File: src/rtl/cs_sched_pkg.sv
// rtl/cs_sched_pkg.sv - shared types and constants for the chip-select strobe scheduler
package cs_sched_pkg;

    typedef enum logic [1:0] {
        IDLE   = 2'd0,
        SETUP  = 2'd1,
        STROBE = 2'd2,
        HOLD   = 2'd3
    } state_t;

    localparam logic [2:0] E_ON  = 3'b100;
    localparam logic [2:0] E_OFF = 3'b000;
    localparam int         CNT_W = 4;

    function automatic logic [7:0] onehot8(input logic [2:0] idx);
        return 8'b0000_0001 << idx;
    endfunction

endpackage

File: src/rtl/cs_rr_pick.sv
// rtl/cs_rr_pick.sv - combinational round-robin pick: first set request after i_ptr, wrapping mod 8
module cs_rr_pick (
    input  logic [7:0] i_req,
    input  logic [2:0] i_ptr,
    output logic       o_valid,
    output logic [2:0] o_idx
);

    logic [2:0] w_cand;

    // Offset 8 wraps back to i_ptr itself, so the last holder is checked last.
    always_comb begin
        o_valid = 1'b0;
        o_idx   = 3'd0;
        w_cand  = 3'd0;
        for (int i = 1; i <= 8; i++) begin
            w_cand = i_ptr + 3'(i);
            if (!o_valid && i_req[w_cand]) begin
                o_valid = 1'b1;
                o_idx   = w_cand;
            end
        end
    end

endmodule

File: src/rtl/cs_strobe_sched.sv
// rtl/cs_strobe_sched.sv - shares one 3-to-8 chip-select decoder among 8 requesters
// with a timed SETUP / STROBE / HOLD window per grant.
module cs_strobe_sched
    import cs_sched_pkg::*;
#(
    parameter int SETUP_CYC  = 1,
    parameter int STROBE_CYC = 2,
    parameter int HOLD_CYC   = 1
) (
    input  logic       CLK,
    input  logic       RST,
    input  logic [7:0] REQ,
    output logic [7:0] GNT,
    output logic [2:0] A,
    output logic [2:0] E,
    output logic [7:0] nCS,
    output logic       BUSY,
    output logic       DONE
);

    localparam logic [CNT_W-1:0] SETUP_LD  = CNT_W'(SETUP_CYC - 1);
    localparam logic [CNT_W-1:0] STROBE_LD = CNT_W'(STROBE_CYC - 1);
    localparam logic [CNT_W-1:0] HOLD_LD   = CNT_W'(HOLD_CYC - 1);

    state_t           r_state;
    logic [CNT_W-1:0] r_cnt;
    logic [2:0]       r_ptr;
    logic [7:0]       r_gnt;
    logic [2:0]       r_a;
    logic [2:0]       r_e;
    logic [7:0]       r_ncs;
    logic             r_busy;
    logic             r_done;

    logic             w_valid;
    logic [2:0]       w_idx;

    cs_rr_pick u_pick (
        .i_req   (REQ),
        .i_ptr   (r_ptr),
        .o_valid (w_valid),
        .o_idx   (w_idx)
    );

    // nCS is updated on the same edge as E, decoded from the A/E being loaded.
    always_ff @(posedge CLK) begin
        if (RST) begin
            r_state <= IDLE;
            r_cnt   <= '0;
            r_ptr   <= 3'd7;
            r_gnt   <= 8'h00;
            r_a     <= 3'd0;
            r_e     <= E_OFF;
            r_ncs   <= 8'hFF;
            r_busy  <= 1'b0;
            r_done  <= 1'b0;
        end else begin
            r_done <= 1'b0;
            case (r_state)
                IDLE: begin
                    if (w_valid) begin
                        r_state <= SETUP;
                        r_cnt   <= SETUP_LD;
                        r_gnt   <= onehot8(w_idx);
                        r_a     <= w_idx;
                        r_ptr   <= w_idx;
                        r_busy  <= 1'b1;
                    end
                end
                SETUP: begin
                    if (r_cnt == '0) begin
                        r_state <= STROBE;
                        r_cnt   <= STROBE_LD;
                        r_e     <= E_ON;
                        r_ncs   <= ~onehot8(r_a);
                    end else begin
                        r_cnt <= r_cnt - 1'b1;
                    end
                end
                STROBE: begin
                    if (r_cnt == '0) begin
                        r_state <= HOLD;
                        r_cnt   <= HOLD_LD;
                        r_e     <= E_OFF;
                        r_ncs   <= 8'hFF;
                    end else begin
                        r_cnt <= r_cnt - 1'b1;
                    end
                end
                HOLD: begin
                    if (r_cnt == '0) begin
                        r_state <= IDLE;
                        r_cnt   <= '0;
                        r_gnt   <= 8'h00;
                        r_busy  <= 1'b0;
                        r_done  <= 1'b1;
                    end else begin
                        r_cnt <= r_cnt - 1'b1;
                    end
                end
                default: r_state <= IDLE;
            endcase
        end
    end

    assign GNT  = r_gnt;
    assign A    = r_a;
    assign E    = r_e;
    assign nCS  = r_ncs;
    assign BUSY = r_busy;
    assign DONE = r_done;

endmodule

File: config.mk
export PLATFORM = ihp-sg13g2
export DESIGN_NAME = cs_strobe_sched
export DESIGN_NICKNAME = d
export VERILOG_FILES = /design/src/rtl/cs_sched_pkg.sv /design/src/rtl/cs_rr_pick.sv /design/src/rtl/cs_strobe_sched.sv
export SDC_FILE = /design/constraint.sdc
export NUM_CORES = 1
export LEC_CHECK = 0
export ABC_AREA = 1
export ABC_CLOCK_PERIOD_IN_PS = 1660
export BUFFER_PORTS_ARGS = -buffer_cell sg13g2_buf_2
export CORE_ASPECT_RATIO = 1.4
export CORE_UTILIZATION = 46
export DETAILED_ROUTE_END_ITERATION = 10
export PLACE_DENSITY = 0.7
export SLEW_MARGIN = 20
export SYNTH_ARGS = -nofsm -noshare
export SYNTH_HDL_FRONTEND = slang
export SYNTH_HIERARCHICAL = 1
export SYNTH_SLANG_ARGS = --single-unit
File: constraint.sdc
create_clock -name CLK -period 1.66 [get_ports CLK]
set_input_delay 0.249 -clock CLK [delete_from_list [all_inputs] [get_ports CLK]]
set_output_delay 0.249 -clock CLK [all_outputs]
set_load 0.05 [all_outputs]
==> impl_results.md, run 1 <==
- Max-fanout violation count: 0
- Reg2Reg Setup Slack: -0.16 ns
- Register area share after synthesis: around 40%
- RSZ-0062 raised after global routing: yes
- Final GP Congestion: roughly 0.47
- Tmin final: roughly 1.8 ns
- Placed instance count: just over 400
- Largest net degree at the start of global routing: 9
- Clock Path Buffers: 2
- Cell Chain, Critical Path: nand2_2 -> inv_2 -> nor2_2 -> nand2_2 -> nand3_1 -> nand2_2 -> nor2_2 -> nand3_1 -> buf_2 -> nor3_2 -> nand3_1 -> nand2_1 -> nor2_1 -> nor2b_2 -> nor2b_2 -> nand2_1 -> nand4_1 -> nand2_1 -> nor2_1
- First-pass GRT wire length: about 12,000 um
- Iter 0 DRT Violations: between 200 and 250
- CTS clk-pin slew, worst paths: 0.04 ns
- Num rows: 27
- Final ANT Viol Nets: 0
- H-tree Lvls: 3
- Synth top area cells: dfrbpq_1 (40%), nand2_1 (17%), nand3_1 (7.9%)
- # setup viols final: 20
- Levels on crit path: 19
- Most area-hungry cell type in the Yosys netlist: dfrbpq_1
- Worst-Skew Late Latency: 0.22 ns
- DRT Pass-1 Iters: 4
- WP buf/inv: 2
- Hold Buf Count CTS: 0
- Post-synthesis sequential element count: 31
- Antenna diode count: 0
- FMAX: roughly 550 MHz
- Share of layout cells above drive strength 1: 20.6%
- Die Y: approximately 140 um
- Cells after synthesis: a little over 300
- DP Worst Slack: -0.249 ns
- Via count: 2,220
- Max Slew Vio Count: 0
- Remaining DRCs: 0
- Wire length per cell: 16.5 um
- Status: complete, but fails checks
- Core ar.: 7740 sq um
- Num tapcells: 0
- Number of non-filler instances in the completed layout: 441
- Via-to-Cell Ratio: approximately 5.0
- Nets: 446
- Clk sinks: 31
- Synth cell types: 28
- Worst slew pin tran: roughly 0.24 ns
- Arr. time, crit path: 1.92 ns
- Final global-route overflow total: 0
- Synth-to-Final Area Change: 33.2%
- Worst setup margin: -0.162 ns
- HP Class: in2reg
- Vias in the first global route: a little over 2,000
- Critical Path Source Type: register
- Initial antenna violation count: 0
- Failing checks: negative setup slack
- # IOs: 34
- Worst hold path depth: 2
- Tcrit/Tclk final: 110%
- Count of input and output buffers: 31
- R2r worst-path depth: 19
- Synth warnings: 4
- Post-DP HPWL: slightly below 6000 um
- Routed wire length: 7260 um
- Worst setup EP type: register
- GRT Total Usage: about 6.8%
- Crit path largest cell delay: about 0.23 ns
- Full die area: approximately 16,000 sq um
- Top-area cell type share of the netlist area: between 40% and 50%
- Root buf cell: buf_4
- Critical Path RT: 1.76 ns
- Syn_area_per_cell: ~12 sq um
- Crit-path slowest cell: dfrbpq_2
- Top Family by Delay on Critical Path: simple AND/OR/NAND/NOR gates
- CTS tree: done
- Synthesized cell area: between 3000 and 4000 sq um
- Setup CP Type: reg2reg
- Die width: about 110 um
- Initial Util: 48.7%
- Max_cap viols: 0
- Fin. Hold Viols: 0
- Worst clock skew: 0.00524 ns
- Total CTS buffers: 9
- Max FO, Critical Path: 8
- Worst slew margin: 90.3%
==> logic make-up after synthesis <==
family	synth area share (%)
AOI/OAI and AO/OA	6.78
xor gates and xnor gates	2.69
buffers and inverters	7.41
DFF	40.3
other	0.385
and+or+nand+nor	42.5
==> area by class of cell <==
cell class / count / area [sq um]
clock buffer: 15 / 174
sequential: 31 / 1520
fill: 440 / 2710
clock inverter: 1 / 5.44
inverter: 30 / 187
tie: 33 / 240
multi-input combinational: 230 / 2060
timing repair buffer: 101 / 833
==> per-stage QoR <==
stage	utilization, %	cell area, sq um	setup TNS [ns]	hold WS [ns]
after floorplan	-	4040	-0.0476	0.260
after global placement	59.6	4610	-2.68	0.276
after detailed placement	59.6	4610	-3.41	0.276
after CTS	64.3	4980	-1.01	0.175
after global routing	64.9	5030	-4.91	0.180
final	64.9	5030	-2.06	0.190
==> layer usage <==
metal | part of all wire (%) | global-route usage (%) | vias to the layer above | routed length, um
Metal1 | - | - | 1235 | -
Metal2 | 57 | 20.5 | 903 | 4160
Metal3 | 35 | 8.24 | 82 | 2520
Metal4 | 7.9 | 0.306 | 0 | 577
Metal5 | 0 | 0 | - | 0
==> what timing repair did <==
item,4_1_cts,5_1_grt
setup endpoints to repair,20,20
setup buffers,12,1
gates resized for setup,24,7
pin swaps,18,2
==> layout by cell type, fill, tap and decap left out, drive strengths merged, types with 5 or more instances in the layout <==
master / instances
inv: 31
nand2b: 6
xnor2: 7
dfrbpq: 31
nand4: 8
buf: 116
nand2: 91
tiehi: 31
o21ai: 13
nand3: 33
a21oi: 10
nor2b: 5
nor2: 44
==> flip-flops by register name, indices dropped and copies added (netlist names) <==
name and cells:
DONE 1, A 3, nCS 8, r_ptr 3
GNT 8, BUSY 1, E 1, r_state 2
r_cnt 4
==> cell usage after synthesis <==
library cell	n
nor3_1	2
buf_16	1
nand4_1	8
buf_2	2
nor2b_2	1
a21oi_1	10
and3_1	2
nand2_2	3
nand3b_1	2
xnor2_1	7
nor2b_1	4
nor4_1	2
nand2_1	88
nor2_1	40
nand2b_1	6
inv_4	1
tiehi	1
inv_2	2
nand3_1	33
inv_1	27
a22oi_1	3
a221oi_1	1
nor2_2	4
nor3_2	1
tielo	1
buf_1	6
dfrbpq_1	31
o21ai_1	13
==> worst paths after layout <==
| path | from | endpoint |
|---|---|---|
| worst max-delay path | r_ptr[1] | GNT[5] |
| worst min-delay path | RST | r_cnt[1] |
| worst max register to register | r_ptr[1] | GNT[5] |
| worst min register to register | r_cnt[3] | r_cnt[3] |
Power of run 1 is left out: the tool's default activity adds up to more than one toggle a clock period on the data nets, which glitch-free logic cannot reach.
==> run 2: changes to the inputs <==
--- a/config.mk
+++ b/config.mk
@@ -9,9 +9,9 @@
 export ABC_CLOCK_PERIOD_IN_PS = 1660
 export BUFFER_PORTS_ARGS = -buffer_cell sg13g2_buf_2
 export CORE_ASPECT_RATIO = 1.4
-export CORE_UTILIZATION = 46
+export CORE_UTILIZATION = 52
 export DETAILED_ROUTE_END_ITERATION = 10
-export PLACE_DENSITY = 0.7
+export PLACE_DENSITY = 0.78
 export SLEW_MARGIN = 20
 export SYNTH_ARGS = -nofsm -noshare
 export SYNTH_HDL_FRONTEND = slang
==> impl_results.md, run 2 (synthesis gave the netlist of run 1 again) <==
- Commonest non-fill, non-tap cells in the layout: nand2_1 (77), buf_1 (73), buf_2 (41)
- Worst hold path depth: 2 (unchanged)
- Initial antenna violation count: 0 (unchanged)
- Via-to-Cell Ratio: 5.26 (+4.6%)
- Worst slew pin tran: 0.203 ns (-0.0412 ns)
- Max_cap viols: 0 (unchanged)
- Die width: 107 um (-4.1%)
- Worst clock skew: 0.0100 ns (+0.00478 ns)
- Final global-route overflow total: 0 (unchanged)
- RSZ-0062 raised after global routing: yes
- Largest net degree at the start of global routing: 9 (unchanged)
- Routed wire length: 7790 um (+7.3%)
- Count of input and output buffers: 31 (unchanged)
- Layout fillers: 353 (-20%)
- Failing checks: negative setup slack
- Tmin final: 1.91 ns (+0.0874 ns)
- First-pass GRT wire length: 12,500 um (+4.5%)
- Worst setup margin: -0.250 ns (-0.0874 ns)
- Share of layout cells above drive strength 1: 21.1% (+0.48 points)
- Initial Util: 53.7% (+4.9 points)
- # setup viols final: 19 (-5.0%)
- GRT Total Usage: 7.76% (+0.92 points)
- CTS tree: done
- Final ANT Viol Nets: 0 (unchanged)
- DRT Pass-1 Iters: 4 (unchanged)
- Core ar.: 7030 sq um (-9.2%)
- Via count: 2,369 (+6.7%)
- Commonest non-fill, non-tap cell in the layout: nand2_1
- Clock Path Buffers: 2 (unchanged)
- HP Class: in2reg
- R2r worst-path depth: 19 (unchanged)
- Register area: 1520 sq um (unchanged)
- Status: complete, but fails checks
- Placed instance count: 416 (+0.97%)
- Root buf cell: buf_4
- Setup TNS: -2.92 ns (-0.862 ns)
- Synth-to-Final Area Change: 35.1%
- Tcrit/Tclk final: 115% (+5.3 points)
- Wire length per cell: 17.3 um (+5.1%)
- CTS clk-pin slew, worst paths: 0.04 ns (about the same)
- Num rows: 26 (-3.7%)
- Setup CP Type: reg2reg
- Post-DP HPWL: 6060 um (+1.8%)
- Full die area: 14,500 sq um (-8.4%)
- Critical Path Source Type: register
- Fin. Hold Viols: 0 (unchanged)
- Total CTS buffers: 9 (unchanged)
- Antenna diode count: 0 (unchanged)
- FMAX: 524 MHz (-4.6%)
- Vias in the first global route: 2,185 (+5.1%)
- Clk sinks: 31 (unchanged)
- Num tapcells: 0 (unchanged)
- Nets: 455 (+2.0%)
- Final GP Congestion: 0.488 (+3.5%)
- Multi-input gate area: 2060 sq um (-0.18%)
- Worst-Skew Late Latency: 0.22 ns (about the same)
- H-tree Lvls: 3 (unchanged)
- Remaining DRCs: 0 (unchanged)
- Worst setup EP type: register
- Iter 0 DRT Violations: 231 (+15%)
- Max Slew Vio Count: 0 (unchanged)
- Max FO, Critical Path: 7 (-1)
- Number of non-filler instances in the completed layout: 450 (+2.0%)
- Worst slew margin: 91.9% (+1.6 points)
- Arr. time, crit path: 2.01 ns (+0.09 ns)
- Die Y: 136 um (-4.5%)
- # IOs: 34 (unchanged)
- Max-fanout violation count: 0 (unchanged)
- Critical Path RT: 1.76 ns (about the same)
-- run 2: cell types whose count changed in the layout (fill, tap and decap cells not counted) --
cell	delta
buf_1	+5
buf_2	+4
nand2_1	-1
nand2_2	+1
nor2_1	+1
nor2_2	-1
nor2b_1	-1
nor2b_2	+1
nor3_1	+1
nor3_2	-1
-- run 2: what timing repair did --
| item | CTS | global route |
|---|---|---|
| hold buffers | 0 | 0 |
| gates resized for setup | 18 | 17 |
| setup buffers | 14 | 4 |
| endpoints found under the setup margin | 19 | 20 |
| pin swaps | 14 | 12 |
-- run 2: stage by stage --
step / instance area [sq um] / hold slack (ns) / setup slack, ns / util, %
floorplan: 4040 / 0.260 / -0.0239 / -
global placement: 4650 / 0.290 / -0.186 / 66.1
detailed placement: 4650 / 0.292 / -0.275 / 66.1
CTS: 5000 / 0.163 / -0.136 / 71.1
global route: 5090 / 0.149 / -0.390 / 72.5
finish: 5090 / 0.172 / -0.250 / 72.5
-- run 2: cell type report --
| class | count | area share, % |
|---|---|---|
| Sequential cell | 31 | 29.9 |
| Clock inverter | 1 | 0.107 |
| Timing Repair Buffer | 110 | 17.8 |
| Inverter | 30 | 3.67 |
| Tie cell | 33 | 4.70 |
| Multi-Input combinational cell | 230 | 40.5 |
| Clock buffer | 15 | 3.42 |
-- run 2: metal layers --
metal   wire length, um  track usage, %
Metal5                0               0
Metal4              790           0.730
Metal3             2500            9.03
Metal2             4490            23.1
-- run 2: worst paths after layout --
check,startpoint,end,slack [ns]
max,r_ptr[0],GNT[4],-0.25
max reg2reg,r_ptr[0],GNT[4],-0.25
min reg2reg,r_cnt[3],r_cnt[3],0.31
min,RST,E[2],0.17
-- run 2: worst max-delay path, cell delays in order (launching register included) --
cell and delay, ns:
dfrbpq_2 0.24, nand2_2 0.08, inv_2 0.04, nor2_2 0.13, nand2_1 0.10, nand2_2 0.05
nor2_1 0.04, nor2_1 0.08, nand3_1 0.13, buf_1 0.10, o21ai_1 0.16, nor2_1 0.07
nand3_1 0.06, nor2b_2 0.15, buf_2 0.11, nor2_2 0.04, nand2_1 0.04, nand4_1 0.11
nand2_1 0.06, nor2_1 0.03
Power of run 2 is left out for the same reason.
